**config.mk**
```make
export PLATFORM = asap7
export DESIGN_NAME = video_out_load
export DESIGN_NICKNAME = d
export VERILOG_FILES = /design/src/rtl/video_out_pkg.sv /design/src/rtl/video_out_load.sv
export SDC_FILE = /design/constraint.sdc
export NUM_CORES = 1
export LEC_CHECK = 0
export BUFFER_PORTS_ARGS = -buffer_cell BUFx2_ASAP7_75t_R
export CORE_ASPECT_RATIO = 0.75
export CORE_MARGIN = 1.2
export CORE_UTILIZATION = 56
export CORNER = TC
export CTS_CLUSTER_DIAMETER = 8
export DETAILED_ROUTE_END_ITERATION = 8
export PLACE_DENSITY = 0.82
export SLEW_MARGIN = 40
export SYNTH_ARGS = -nofsm -noshare
export SYNTH_HDL_FRONTEND = slang
export SYNTH_SLANG_ARGS = --single-unit
```
**constraint.sdc**
```tcl
# times in ps, capacitances in fF
create_clock -name clk -period 480 [get_ports clk]
set_input_delay 144 -clock clk [delete_from_list [all_inputs] [get_ports clk]]
set_output_delay 144 -clock clk [all_outputs]
set_load 1 [all_outputs]
```
**src/rtl/video_out_pkg.sv**
```systemverilog
// ---------------------------------------------------------------------------
// video_out_pkg
//   Shared definitions for the video output frame loader: FSM state encoding,
//   default frame geometry, burst size, interrupt length and the constant
//   Wishbone byte-select value.
// ---------------------------------------------------------------------------
package video_out_pkg;

    typedef enum logic [2:0] {
        WAIT_ADDR  = 3'd0,
        WAIT_SPACE = 3'd1,
        READ_REQ   = 3'd2,
        WAIT_ACK   = 3'd3,
        FRAME_DONE = 3'd4
    } state_t;

    localparam int          DEF_WIDTH        = 640;
    localparam int          DEF_HEIGHT       = 480;
    localparam int          DEF_NB_PACK_LOAD = 16;

    // Byte offset inside a frame; 20 bits covers 640*480 = 307200 bytes.
    localparam int          OFFSET_W   = 20;
    localparam int          INT_CYCLES = 4;
    localparam logic [3:0]  WB_SEL     = 4'hF;

endpackage : video_out_pkg

```
**src/rtl/video_out_load.sv**
```systemverilog
// ---------------------------------------------------------------------------
// video_out_load
//   Wishbone read master that fetches one frame of 8-bit pixels (four per
//   32-bit word) from RAM, starting at a processor-supplied base address, and
//   pushes every word into the FIFO feeding the video generator. The frame is
//   read in bursts of NB_PACK_LOAD single-word classic cycles; a burst only
//   starts once the FIFO reports room for the whole burst. A 4-cycle interrupt
//   marks the end of each frame.
//
//   Optional feature (macro VIDEO_OUT_LOOP_EN): the frame is re-read
//   continuously; a base address written at any time is taken over at the
//   next frame boundary.
//
// Ports
//   clk                   system clock, rising edge
//   nRST                  asynchronous active-low reset
//   wb_reg_ctr            control register, rising edge of bit 0 = new base
//   wb_reg_data           frame base byte address (word aligned)
//   fifo_space_available  FIFO can accept NB_PACK_LOAD words
//   w_req / data_fifo     FIFO write strobe / word
//   interrupt             frame fully read (4-cycle pulse)
//   new_addr              1-cycle pulse on rising edge of wb_reg_ctr[0]
//   p_wb_*                Wishbone master read interface
// ---------------------------------------------------------------------------
module video_out_load
    import video_out_pkg::*;
#(
    parameter int p_WIDTH      = DEF_WIDTH,
    parameter int p_HEIGHT     = DEF_HEIGHT,
    parameter int NB_PACK_LOAD = DEF_NB_PACK_LOAD
) (
    input  logic        clk,
    input  logic        nRST,
    input  logic [31:0] wb_reg_ctr,
    input  logic [31:0] wb_reg_data,
    input  logic        fifo_space_available,
    output logic        w_req,
    output logic [31:0] data_fifo,
    output logic        interrupt,
    output logic        new_addr,
    output logic        p_wb_STB_O,
    output logic        p_wb_CYC_O,
    output logic        p_wb_LOCK_O,
    output logic        p_wb_WE_O,
    output logic [3:0]  p_wb_SEL_O,
    output logic [31:0] p_wb_ADR_O,
    input  logic [31:0] p_wb_DAT_I,
    input  logic        p_wb_ACK_I,
    input  logic        p_wb_ERR_I
);

    localparam logic [OFFSET_W-1:0] FRAME_BYTES = OFFSET_W'(p_WIDTH * p_HEIGHT * 1);
    localparam logic [15:0]         BURST_WORDS = 16'(NB_PACK_LOAD);
    localparam logic [1:0]          INT_LAST    = 2'(INT_CYCLES - 1);

    state_t              state;
    logic [31:0]         base;
    logic [OFFSET_W-1:0] byte_offset;
    logic [OFFSET_W-1:0] next_offset;
    logic [15:0]         word_cnt;
    logic [1:0]          int_cnt;
    logic                q_ctr0;

`ifdef VIDEO_OUT_LOOP_EN
    logic [31:0]         next_base;
    logic                pending;
`endif

    // Only bit 0 of the control register has a meaning for this block.
    logic unused_ctr;
    assign unused_ctr = &{1'b0, wb_reg_ctr[31:1]};

    // Read-only master with a fixed full-word select and no bus locking.
    assign p_wb_LOCK_O = 1'b0;
    assign p_wb_WE_O   = 1'b0;
    assign p_wb_SEL_O  = WB_SEL;

    assign new_addr    = ~q_ctr0 & wb_reg_ctr[0];
    assign next_offset = byte_offset + OFFSET_W'(4);

    // NOTE: all state is updated with non-blocking assignments so every
    // register samples the values from before the edge, independent of
    // statement order inside the block.
    always_ff @(posedge clk or negedge nRST) begin
        if (!nRST) begin
            q_ctr0 <= 1'b0;
        end else begin
            q_ctr0 <= wb_reg_ctr[0];
        end
    end

    always_ff @(posedge clk or negedge nRST) begin
        if (!nRST) begin
            state       <= WAIT_ADDR;
            base        <= '0;
            byte_offset <= '0;
            word_cnt    <= '0;
            int_cnt     <= '0;
            p_wb_STB_O  <= 1'b0;
            p_wb_CYC_O  <= 1'b0;
            p_wb_ADR_O  <= '0;
            w_req       <= 1'b0;
            data_fifo   <= '0;
            interrupt   <= 1'b0;
`ifdef VIDEO_OUT_LOOP_EN
            next_base   <= '0;
            pending     <= 1'b0;
`endif
        end else begin
            // NOTE: w_req defaults low every cycle so the ACK branch below
            // produces exactly one write pulse per word.
            w_req <= 1'b0;

            case (state)
                WAIT_ADDR: begin
                    if (new_addr) begin
                        base        <= wb_reg_data;
                        byte_offset <= '0;
                        state       <= WAIT_SPACE;
                    end
                end

                WAIT_SPACE: begin
                    word_cnt <= BURST_WORDS;
                    if (fifo_space_available) begin
                        state <= READ_REQ;
                    end
                end

                READ_REQ: begin
                    p_wb_ADR_O <= base + {{(32-OFFSET_W){1'b0}}, byte_offset};
                    p_wb_STB_O <= 1'b1;
                    p_wb_CYC_O <= 1'b1;
                    state      <= WAIT_ACK;
                end

                WAIT_ACK: begin
                    // ERR wins over a simultaneous ACK: the word is dropped and
                    // the same address is requested again.
                    if (p_wb_ERR_I) begin
                        p_wb_STB_O <= 1'b0;
                        p_wb_CYC_O <= 1'b0;
                        state      <= READ_REQ;
                    end else if (p_wb_ACK_I) begin
                        p_wb_STB_O  <= 1'b0;
                        p_wb_CYC_O  <= 1'b0;
                        data_fifo   <= p_wb_DAT_I;
                        w_req       <= 1'b1;
                        byte_offset <= next_offset;
                        word_cnt    <= word_cnt - 16'd1;
                        if (next_offset == FRAME_BYTES) begin
                            interrupt <= 1'b1;
                            int_cnt   <= '0;
                            state     <= FRAME_DONE;
                        end else if (word_cnt == 16'd1) begin
                            state <= WAIT_SPACE;
                        end else begin
                            state <= READ_REQ;
                        end
                    end
                end

                FRAME_DONE: begin
                    // interrupt was raised on entry; it stays high while
                    // int_cnt walks 0..INT_CYCLES-1.
                    if (int_cnt == INT_LAST) begin
                        interrupt   <= 1'b0;
                        int_cnt     <= '0;
                        byte_offset <= '0;
`ifdef VIDEO_OUT_LOOP_EN
                        if (pending) begin
                            base <= next_base;
                        end
                        pending <= 1'b0;
                        state   <= WAIT_SPACE;
`else
                        state   <= WAIT_ADDR;
`endif
                    end else begin
                        int_cnt <= int_cnt + 2'd1;
                    end
                end

                default: begin
                    state <= WAIT_ADDR;
                end
            endcase

`ifdef VIDEO_OUT_LOOP_EN
            // Placed after the case so a base written in the very cycle a
            // frame ends is kept pending rather than lost.
            if (new_addr && (state != WAIT_ADDR)) begin
                next_base <= wb_reg_data;
                pending   <= 1'b1;
            end
`endif
        end
    end

endmodule : video_out_load

```
After elaboration in Yosys (flattened, before gate mapping). Index checks and enable logic that the tools add are counted.

Add/subtract/negate cells: 4. Equal/unequal tests: 14. Multiplexer cells: 32. Bitwise gates (word level): 3. Reductions and logical operators: 13.

Operator list (number): two-way mux 20 bit (4); one-hot mux 20 bit (3 select lines) (1); adder 32 x 20 -> 32 bit (1); two-way mux 16 bit (2); one-hot mux 16 bit (2 select lines) (1); adder 20 x 3 -> 20 bit (second input constant) (1); equality test 20 x 19 -> 1 bit (second input constant) (1); two-way mux 3 bit (6); equality test 16 x 1 -> 1 bit (second input constant) (1); subtractor 16 x 1 -> 16 bit (second input constant) (1); one-hot mux 3 bit (5 select lines) (1); != test 2 bit (second input constant) (6); two-way mux 2 bit (5); AND reduction 5 bit (2); two-way mux 1 bit (9); AND reduction 4 bit (2); equality test 3 x 2 -> 1 bit (second input constant) (2); AND reduction 3 bit (2); nonzero test 2 bit (3); one-hot mux 1 bit (2 select lines) (2); one-hot mux 2 bit (2 select lines) (1); AND reduction 2 bit (2); equality test 3 x 1 -> 1 bit (second input constant) (1); equality test 3 bit (second input constant) (1); 7 further kinds (8).

Register bits after elaboration: 141. Input port bits: 101. Output and inout bits: 75. Logic and storage cells: 77.

Logic depth before layout (Yosys ltp). Gate-level depths: netlist of run 1.

Word-level depth: 6. Gate-level depth with buffers: 12.

Worst setup path before layout of run 1. Ideal clock, no wire load.

Kind: input to register. Start point: input p_wb_ACK_I. End point: register word_cnt[10]. Arrival time: 384.7 ps. Setup slack: 87.1 ps. Cell stages on the path: 10. Buffers on the path: 2. Cell sequence: INVx1 > OR3x1 > BUFx3 > INVx3 > OA211x2 > BUFx3 > AND3x1 > AND3x1 > XNOR2x2 > AND2x2.

Longest elaborated chain between the ends: 2.

Ends and longest elaborated chain: from (decl) (line video_out_load.sv:48) `input logic p_wb_ACK_I,`; != test 2 bit (no source line); AND reduction 3 bit (no source line); to (signal assigned) (line video_out_load.sv:150) `word_cnt <= word_cnt - 16'd1;`; to (decl) (line video_out_load.sv:60) `logic [15:0] word_cnt;`.

No other way between the ends. A chain may end at the register's enable or synchronous reset.

Worst setup path in the final report of run 1.
Start point: register byte_offset[6]. End point: register byte_offset[19].

Longest elaborated chain between the ends: 4.

Ends and longest elaborated chain: from (decl) (line video_out_load.sv:58) `logic [OFFSET_W-1:0] byte_offset;`; from (signal assigned) (line video_out_load.sv:149) `byte_offset <= next_offset;`; adder 20 x 3 -> 20 bit (line video_out_load.sv:79) `assign next_offset = byte_offset + OFFSET_W'(4);`; two-way mux 20 bit (line video_out_load.sv:144) `end else if (p_wb_ACK_I) begin`; two-way mux 20 bit (line video_out_load.sv:140) `if (p_wb_ERR_I) begin`; one-hot mux 20 bit (3 select lines) (line video_out_load.sv:114) `case (state)`.

No other way between the ends. The select of a mux whose other input is x is not followed.

==> results of run 1 <==
## flip-flops by register name, indices dropped and copies added (netlist names)
name         count
base            32
data_fifo       32
p_wb_ADR_O      32
byte_offset     18
word_cnt        16
state            3
int_cnt          2
interrupt        1
p_wb_CYC_O       1
q_ctr0           1
w_req            1
## critical path, cell delays in order (launching register included)
cell and delay, ps:
DFFASRHQNx1 81, OR5x1 65, OR4x1 60, OR5x1 63, OR2x2 36, OR4x1 42
XOR2x2 36, AND2x4 18
## power breakdown
group / switching, W / internal [W]
sequential: 0.000120 / 0.000522
combinational: 0.000354 / 0.000422
clock: 0.000138 / 0.000182
total: 0.000612 / 0.00113
## layout make-up
class / count / share of cell area
multi-input combinational: 499 / 0.385
sequential: 139 / 0.389
clock inverter: 9 / 0.00560
tap: 90 / 0.0194
inverter: 94 / 0.0307
timing repair buffer: 159 / 0.0932
clock buffer: 21 / 0.0299
tie: 145 / 0.0468
## worst max path at each step
stage,end,from,slack (ps)
6_report,byte_offset[19],byte_offset[6],58
5_1_grt,byte_offset[19],byte_offset[6],51
4_1_cts,byte_offset[19],byte_offset[6],60
3_5_place_dp,word_cnt[10],p_wb_ACK_I,52
3_3_place_gp,word_cnt[10],p_wb_ACK_I,57
2_1_floorplan,word_cnt[10],p_wb_ACK_I,87
## routing by layer
layer,global-route usage,wire length (µm)
M4,0.0298,204
M3,0.175,994
M6,0,0
M5,0.0294,99
M7,0,0
M2,0.232,869
## per-stage QoR
step	area [µm²]	std cells	utilization	power [W]
floorplan	119	931	-	0.00125
global placement	130	1122	0.652	0.00140
detailed placement	130	1122	0.652	0.00142
CTS	134	1152	0.676	0.00174
global route	135	1156	0.681	0.00180
finish	135	1156	0.681	0.00174
## cell families (layout without fill, tap and decap cells)
family,after synthesis,count (layout),synth area share
and+or+nand+nor,243,243,0.195
AOI/OAI and AO/OA,202,202,0.193
buffers and inverters,148,283,0.0722
DFF,139,139,0.466
xor gates and xnor gates,41,41,0.0581
adders and majority gates,13,13,0.0151
other,2,145,0.000773
## placed cells by master, fill, tap and decap left out, types with 30 or more instances in the layout
cell type / instances
AND2x2: 62
AO21x1: 88
BUFx2: 138
DFFASRHQNx1: 139
INVx1: 92
NAND2x1: 30
NOR2x1: 45
OA21x2: 45
TIEHIx1: 143
==> metrics.txt, run 1 <==
status=finished, final reports clean; RSZ-0062 raised after global routing=false; core area=slightly below 200 µm²; ratio of cells with drive above 1 in the final layout=0.371; register area=between 50 and 60 µm²; routed length per instance=around 1.9 µm; Worst-Skew Late Latency=around 85 ps; clock net sink count=139; largest net degree at the start of global routing=slightly above 70; CP endpoint kind=flip-flop; most numerous cell in the Yosys netlist=DFFASRHQNx1; RePlAce Congestion=around 0.55; worst-margin pin slew=~170 ps; vias in the first global route=7,184; Hold Path End=p_wb_ADR_O[24]; Fin. Hold Viols=0; CTS tree=built; CTS Hold Buffers Added=0; vias post-DR=7,952; Hold Crit Class=flip-flop to flip-flop; First-pass DRT Iterations=4; Synth warnings=1; clk_skew=roughly 5.6 ps; final worst slack=between 50 and 60 ps; sum of negative setup slack=0 ps; setup slack, reg-to-reg=roughly 58 ps; Synth area leader=DFFASRHQNx1; Area contributors post-synth=DFFASRHQNx1 47%, AO21x1 6.8%, AND2x2 4.8%, OA21x2 4.1%, XNOR2x2 4.0%; Seq/Total Area, Yosys=0.466; I/O pin total=around 180; Cell Pwr Density=between 10,000 and 15,000 nW/µm²; final wirelength=approximately 2.2 mm; Max-Cap Viols=0; Synth top cells by count=139 x DFFASRHQNx1, 92 x INVx1, 88 x AO21x1, 62 x AND2x2, 49 x BUFx2; Mapped Cells=788; Clock Pin Slew Worst Setup and Hold Paths=15 ps; Synth cell types=37; Hold Startpoint=p_wb_ADR_O[24]; DRC viols=0; FMAX=about 2400 MHz; worst r2r src=byte_offset[6]; min cycle time layout=roughly 420 ps; capture point of the worst reg-to-reg path=byte_offset[19]; Worst Path Max Fanout=7; die height=between 10 and 15 µm; Final setup viols=0; Initial Util=0.569; Slew Limit Fails=0; synthesized cell area=around 110 µm²; predominant post-synthesis flop cell=DFFASRHQNx1; Final Cycle Share=0.880; vias per std cell=between 6 and 7; clock tree buffer depth=2; multi-input gate area in the final layout=approximately 52 µm²; Reg2Reg Depth=7; Diodes inserted=0; root buf cell=BUFx4; Layout Nets=about 1,200; FP Rows=45; Critical Path AT=487 ps; Max-slew headroom=0.474; WHS Path Cells=1; Die X=about 19 µm; All-Layer GR Usage=0.0945; Syn-to-layout area delta=19.7%; WP data required=between 500 and 600 ps; Yosys reg bits=between 100 and 150; pre-CTS WS=52.1 ps; port buffer count=about 140; DRT iter0 DRCs=~240; total grt overflow=0; first-pass GRT wire length=3.44 mm; HPWL after DPL=approximately 1.6 mm; critical path class=flip-flop to flip-flop; Setup Buffers After CTS=0; CP Launch Type=flip-flop; post-synthesis async set-or-reset flop share=1.00; Max VDD drop=7730 µV; hold_ws=56.5 ps; Syn Area/Cell=between 0.1 and 0.15 µm²; H-Tree Depth=4; Leakage=roughly 97 nW; CTS resizes=0; share of the synthesized area in the top cell type=0.466; FILL cells=between 1,000 and 1,500; Final ANT Viol Nets=0; DIE AREA=277 µm²; CTS Buf Count=17
(Power assumes the default switching activity.)
==> run 2: changes to the inputs <==
CELL_PAD_IN_SITES_DETAIL_PLACEMENT = 2   (was not set)
CELL_PAD_IN_SITES_GLOBAL_PLACEMENT = 2   (was not set)
CORE_UTILIZATION = 37   (was 56)
clock period = 439 ps   (was 480 ps; I/O delays follow)
==> metrics.txt, run 2 (synthesis results as in run 1) <==
I/O pin total=176 (unchanged); Setup Buffers After CTS=0 (unchanged); Final ANT Viol Nets=0 (unchanged); Syn-to-layout area delta=21.0% (was 19.7%); clock tree buffer depth=2 (unchanged); CP peak stage delay=76 ps (was 81 ps); CTS Hold Buffers Added=0 (unchanged); First-pass DRT Iterations=3 (was 4); CTS Buf Count=17 (unchanged); family with the most delay on the worst path=compound AO/OA/AOI/OAI gates (was simple AND/OR/NAND/NOR gates); Diodes inserted=0 (unchanged); DIE AREA=396 µm² (was 277 µm²); Clock Pin Slew Worst Setup and Hold Paths=15 ps (about the same); most frequent cells in the layout=143 x TIEHIx1, 139 x DFFASRHQNx1, 138 x BUFx2 (unchanged); Initial Util=0.378 (was 0.569); port buffer count=138 (unchanged); Final setup viols=0 (unchanged); Final Non-Filler Cells=1,185 (was 1,156); root buf cell=BUFx4 (unchanged); Die X=22.6 µm (was 18.8 µm); FMAX=2480 MHz (was 2370 MHz); clock net sink count=139 (unchanged); Slowest cell on crit path=DFFASRHQNx1 (unchanged); H-Tree Depth=4 (unchanged); Critical Path AT=468 ps (was 487 ps); min cycle time layout=403 ps (was 422 ps); status=finished, final reports clean (unchanged); DRC viols=0 (unchanged); Layout Nets=1,163 (was 1,156); crit-path most repeated cell=AO31x2; FILL cells=1,955 (was 1,088); RePlAce Congestion=0.548 (was 0.545); vias in the first global route=7,981 (was 7,184); M4 Wirelength=148 µm (was 204 µm); Max-slew headroom=0.473 (was 0.474); Slew Limit Fails=0 (unchanged); clk_skew=5.33 ps (was 5.58 ps); commonest non-fill, non-tap cell in the layout=TIEHIx1 (unchanged); ratio of cells with drive above 1 in the final layout=0.376 (was 0.371); total grt overflow=0 (unchanged); hold_ws=50.9 ps (was 56.5 ps); Leakage=98.7 nW (was 96.8 nW); RSZ-0062 raised after global routing=false (unchanged); Max VDD drop=3620 µV (was 7730 µV); worst-margin pin slew=169 ps (was 168 ps); Max-Cap Viols=0 (unchanged); WP data required=504 ps (was 545 ps); CP endpoint kind=flip-flop (unchanged); final wirelength=2.56 mm (was 2.17 mm); largest registers=base x32, data_fifo x32, p_wb_ADR_O x32 (unchanged); first-pass GRT wire length=4.05 mm (was 3.44 mm); Fin. Hold Viols=0 (unchanged); CP Cell Sequence=BUFx3 -> OA22x2 -> OR4x1 -> AO211x2 -> OA211x2 -> OAI21x1 -> AO31x2 -> AO31x2 (was OR5x1 -> OR4x1 -> OR5x1 -> OR2x2 -> OR4x1 -> XOR2x2 -> AND2x4); Worst Path Max Fanout=13 (was 7); CP Launch Type=flip-flop (unchanged); Routed M3 length=1.20 mm (was 994 µm); Hold Crit Class=primary input to flip-flop (was flip-flop to flip-flop); DRT iter0 DRCs=145 (was 237); core area=299 µm² (was 199 µm²); routed length per instance=2.16 µm (was 1.87 µm); CTS resizes=0 (unchanged); HPWL after DPL=1.90 mm (was 1.58 mm); die height=17.5 µm (was 14.7 µm); Final Cycle Share=0.919 (was 0.880); M2 wire length=1.10 mm (was 869 µm); sum of negative setup slack=0 ps (unchanged); All-Layer GR Usage=0.0795 (was 0.0945); CTS tree=built (unchanged); register area=52.7 µm² (unchanged); Crit path buffers/inverters=1 (was 0); FP Rows=55 (was 45); Worst-Skew Late Latency=85 ps (about the same); critical path class=flip-flop to flip-flop (unchanged); largest net degree at the start of global routing=54 (was 71); Inst Count DP=1,151 (was 1,122); multi-input gate area in the final layout=52.2 µm² (unchanged); vias per std cell=6.72 (was 6.88); Cell Pwr Density=14,200 nW/µm² (was 12,800 nW/µm²); vias post-DR=7,968 (was 7,952)
==> run 2: cell count changes in the layout (fill, tap and decap cells not counted) <==
cell / delta
INVx3: -3
BUFx16f: -2
BUFx8: +4
INVx5: -1
BUFx6f: +2
INVx4: +2
BUFx3: +6
BUFx4f: +1
==> run 2: where the power goes <==
part           internal, W  total, W  leakage [nW]  switching (W)
logic             0.000462  0.000857          67.4       0.000395
registers         0.000571  0.000704          23.6       0.000133
clock network     0.000227  0.000383          7.69       0.000155
==> run 2: final timing paths <==
| kind | startpoint | to | slack [ps] | depth (start not counted) |
|---|---|---|---|---|
| max in group asynchronous | nRST | word_cnt[7] | 242 | 2 |
| worst min register to register | p_wb_ADR_O[24] | p_wb_ADR_O[24] | 57 | 1 |
| min in group asynchronous | nRST | p_wb_ADR_O[1] | 64 | 1 |
| worst min-delay path | wb_reg_ctr[0] | q_ctr0 | 51 | 1 |
| worst max register to register | byte_offset[3] | p_wb_ADR_O[31] | 36 | 8 |
| worst max-delay path | byte_offset[3] | p_wb_ADR_O[31] | 36 | 8 |
==> run 2: layout make-up <==
type,instances,share of cell area
Sequential cell,139,0.385
Tap cell,110,0.0234
Inverter,94,0.0304
Clock buffer,25,0.0347
Tie cell,145,0.0463
Timing Repair Buffer,166,0.0944
Clock inverter,7,0.00447
Multi-Input combinational cell,499,0.381
==> run 2: metal layers <==
layer  vias up  share of wire  global-route usage
M7           -              0                   0
M2        4526           0.43               0.187
M3         317           0.47               0.155
M6           0              0                   0
M1        3002              -                   -
M4         123          0.058              0.0260
M5           0          0.043              0.0220
==> run 2: worst reg2reg max path: stages (launching register included) <==
cell and delay [ps]:
DFFASRHQNx1 76, BUFx3 32, OA22x2 32, OR4x1 50
AO211x2 31, OA211x2 40, OAI21x1 62, AO31x2 40
AO31x2 21
==> run 2: through the flow <==
| stage | power, W | setup slack (ps) | instance area, µm² | util |
|---|---|---|---|---|
| 2_1_floorplan | 0.00137 | 47.6 | 119 | - |
| 3_3_place_gp | 0.00155 | 41.3 | 131 | 0.439 |
| 3_5_place_dp | 0.00157 | 38.6 | 131 | 0.439 |
| 4_1_cts | 0.00196 | 37.3 | 137 | 0.457 |
| 5_1_grt | 0.00203 | 21.3 | 137 | 0.458 |
| 6_report | 0.00194 | 35.7 | 137 | 0.458 |
==> run 3: changes to the inputs <==
ABC_AREA = 1   (was not set)
==> metrics.txt, run 3 <==
worst-margin pin slew=186 ps (was 169 ps); clk_skew=6.18 ps (was 5.33 ps); worst r2r src=state[1] (was byte_offset[3]); first-pass GRT wire length=4.26 mm (was 4.05 mm); Synth top cells by count=144 x NOR2x1, 139 x DFFASRHQNx1, 131 x INVx1, 118 x AO21x1, 57 x NAND2x1 (was 139 x DFFASRHQNx1, 92 x INVx1, 88 x AO21x1, 62 x AND2x2, 49 x BUFx2); Fin. Hold Viols=0 (unchanged); WHS Path Cells=1 (unchanged); Routed M3 length=1.23 mm (was 1.20 mm); CTS Buf Count=17 (unchanged); CP Launch Type=flip-flop (unchanged); WP data required=515 ps (was 504 ps); core area=317 µm² (was 299 µm²); Final setup viols=0 (unchanged); Slowest cell on crit path=DFFASRHQNx1 (unchanged); Leakage=96.8 nW (was 98.7 nW); commonest non-fill, non-tap cell in the layout=NOR2x1 (was TIEHIx1); Max-slew headroom=0.420 (was 0.473); Synth area leader=DFFASRHQNx1 (unchanged); port buffer count=138 (unchanged); CP Launch Point=state[1] (was byte_offset[3]); Slew Limit Fails=0 (unchanged); CTS tree=built (unchanged); Clock power frac=0.191 (was 0.197); clock tree buffer depth=2 (unchanged); Yosys reg bits=139 (unchanged); min cycle time layout=382 ps (was 403 ps); clock net sink count=139 (unchanged); All-Layer GR Usage=0.0797 (was 0.0795); DRC viols=0 (unchanged); sw frac=0.384 (was 0.351); Die X=23.1 µm (was 22.6 µm); vias in the first global route=8,236 (was 7,981); pre-CTS WS=54.9 ps (was 38.6 ps); status=finished, final reports clean (unchanged); Max VDD drop=3450 µV (was 3620 µV); Synth cell types=42 (was 37); Worst Path Max Fanout=74 (was 13); predominant post-synthesis flop cell=DFFASRHQNx1 (unchanged); ratio of cells with drive above 1 in the final layout=0.268 (was 0.376); Final Cycle Share=0.871 (was 0.919); Critical Path AT=458 ps (was 468 ps); sum of negative setup slack=0 ps (unchanged); die height=17.9 µm (was 17.5 µm); vias post-DR=8,189 (was 7,968); H-Tree Depth=4 (unchanged); share of the synthesized area in the top cell type=0.442 (was 0.466); RSZ-0062 raised after global routing=false (unchanged); Max-Cap Viols=0 (unchanged); root buf cell=BUFx4 (unchanged); most frequent cells in the layout=144 x NOR2x1, 143 x TIEHIx1, 139 x DFFASRHQNx1 (was 143 x TIEHIx1, 139 x DFFASRHQNx1, 138 x BUFx2); First-pass DRT Iterations=3 (unchanged); CP endpoint kind=flip-flop (unchanged); CP peak stage delay=72 ps (was 76 ps); HPWL after DPL=2.05 mm (was 1.90 mm); largest net degree at the start of global routing=75 (was 54); Cell Pwr Density=14,200 nW/µm² (about the same); Clock Pin Slew Worst Setup and Hold Paths=16 ps (was 15 ps); Diodes inserted=0 (unchanged); routed length per instance=2.10 µm (was 2.16 µm); DIE AREA=415 µm² (was 396 µm²); M2 wire length=1.11 mm (was 1.10 mm); vias per std cell=6.46 (was 6.72); Syn-to-layout area delta=20.0% (was 21.0%); combinational cell fraction of total power=0.452 (was 0.441); Final ANT Viol Nets=0 (unchanged); Setup Buffers After CTS=0 (unchanged); largest registers=base x32, data_fifo x32, p_wb_ADR_O x32 (unchanged); I/O pin total=176 (unchanged); Mapped Cells=868 (was 788); Layout Nets=1,242 (was 1,163); Seq/Total Area, Yosys=0.442 (was 0.466); post-synthesis async set-or-reset flop share=1.00 (unchanged); RePlAce Congestion=0.539 (was 0.548); final worst slack=56.6 ps (was 35.7 ps); Area contributors post-synth=DFFASRHQNx1 44%, NOR2x1 11%, AO21x1 8.7%, XOR2x2 4.8%, INVx1 4.8% (was DFFASRHQNx1 47%, AO21x1 6.8%, AND2x2 4.8%, OA21x2 4.1%, XNOR2x2 4.0%); CTS Hold Buffers Added=0 (unchanged); Hold Crit Class=primary input to flip-flop (unchanged); Initial Util=0.375 (was 0.378); M4 Wirelength=220 µm (was 148 µm); CP Cell Sequence=INVx1 -> NAND2x1 -> NOR2x1 -> AND3x2 -> BUFx6f -> INVx1 -> OA21x2 -> OA21x2 (was BUFx3 -> OA22x2 -> OR4x1 -> AO211x2 -> OA211x2 -> OAI21x1 -> AO31x2 -> AO31x2); most numerous cell in the Yosys netlist=NOR2x1 (was DFFASRHQNx1); Syn Area/Cell=0.137 µm² (was 0.144 µm²); FMAX=2620 MHz (was 2480 MHz); CTS resizes=0 (unchanged); Reg2Reg Depth=8 (unchanged); Seq pwr share=0.357 (was 0.362); Synth warnings=1 (unchanged); Psw=0.000779 W (was 0.000683 W); Pint=0.00125 W (was 0.00126 W); Worst-Skew Late Latency=86 ps (was 85 ps); DRT iter0 DRCs=156 (was 145); FP Rows=57 (was 55); total grt overflow=0 (unchanged); final wirelength=2.67 mm (was 2.56 mm); Hold Startpoint=wb_reg_ctr[0] (unchanged); synthesized cell area=119 µm² (was 113 µm²); critical path class=flip-flop to flip-flop (unchanged)
run 3: cell types whose count changed in the layout (fill, tap and decap cells not counted), sizes merged, moves of 16 or more:
cell / previous run / this run
NAND2: 30 / 61
AND2: 63 / 21
OR3: 28 / 7
OR2: 19 / 2
OA21: 45 / 24
XOR2: 13 / 38
INV: 101 / 142
AO21: 88 / 118
NOR2: 45 / 153
BUF: 191 / 175
run 3: worst max-delay path, delay by kind of cell (launching register included):
kind / cells / cell delay [ps]
buf+inv: 3 / 119
compound gates: 2 / 51
flops: 1 / 72
simple gates: 3 / 112
run 3: final cells by class:
| cell class | instances | area [µm²] |
|---|---|---|
| well taps | 114 | 3.32 |
| repair buffers | 152 | 12.0 |
| tie cells | 145 | 6.34 |
| inverters | 135 | 5.98 |
| clock inverters | 9 | 1.30 |
| flip-flops and latches | 139 | 52.7 |
| multi-input cells | 551 | 56.9 |
| clock buffers | 23 | 4.51 |
| fillers | 2045 | 174 |
run 3: power groups by stage:
stage               logic [W]  clock network (W)  registers [W]
finish               0.000917           0.000386       0.000724
global placement     0.000907                  0       0.000730
global route         0.000976           0.000403       0.000738
floorplan            0.000738                  0       0.000707
detailed placement   0.000920                  0       0.000732
CTS                  0.000924           0.000391       0.000727
run 3: cell families (layout without fill, tap and decap cells):
family,Yosys count,after routing,share of synthesized area
simple gates,284,284,0.225
compound gates,214,214,0.181
buf+inv,176,319,0.0793
flops,139,139,0.442
xor+xnor,53,53,0.0720
other cells,2,145,0.000734
run 3: routing by layer:
layer,vias to the layer above,GRT usage,share of wire
M7,-,0,0
M2,4606,0.186,0.42
M5,2,0.0219,0.039
M1,3139,-,-
M3,328,0.151,0.46
M6,0,0,0
M4,114,0.0341,0.083
run 3: path summary, 6_finish.rpt:
| check | end | slack [ps] |
|---|---|---|
| worst max register to register | byte_offset[5] | 57 |
| max in group asynchronous | data_fifo[26] | 302 |
| worst min-delay path | q_ctr0 | 49 |
| min in group asynchronous | base[16] | 56 |
| worst max-delay path | byte_offset[5] | 57 |
| worst min register to register | p_wb_ADR_O[2] | 57 |
run 3: per-stage QoR:
step	std cells	util	hold slack (ps)	total power (W)	cell area, µm²
4_1_cts	1267	0.449	46.5	0.00204	143
3_3_place_gp	1235	0.431	56.7	0.00164	137
5_1_grt	1268	0.450	43.5	0.00212	143
6_report	1268	0.450	49.4	0.00203	143
2_1_floorplan	1011	-	54.8	0.00145	125
3_5_place_dp	1235	0.431	57.5	0.00165	137
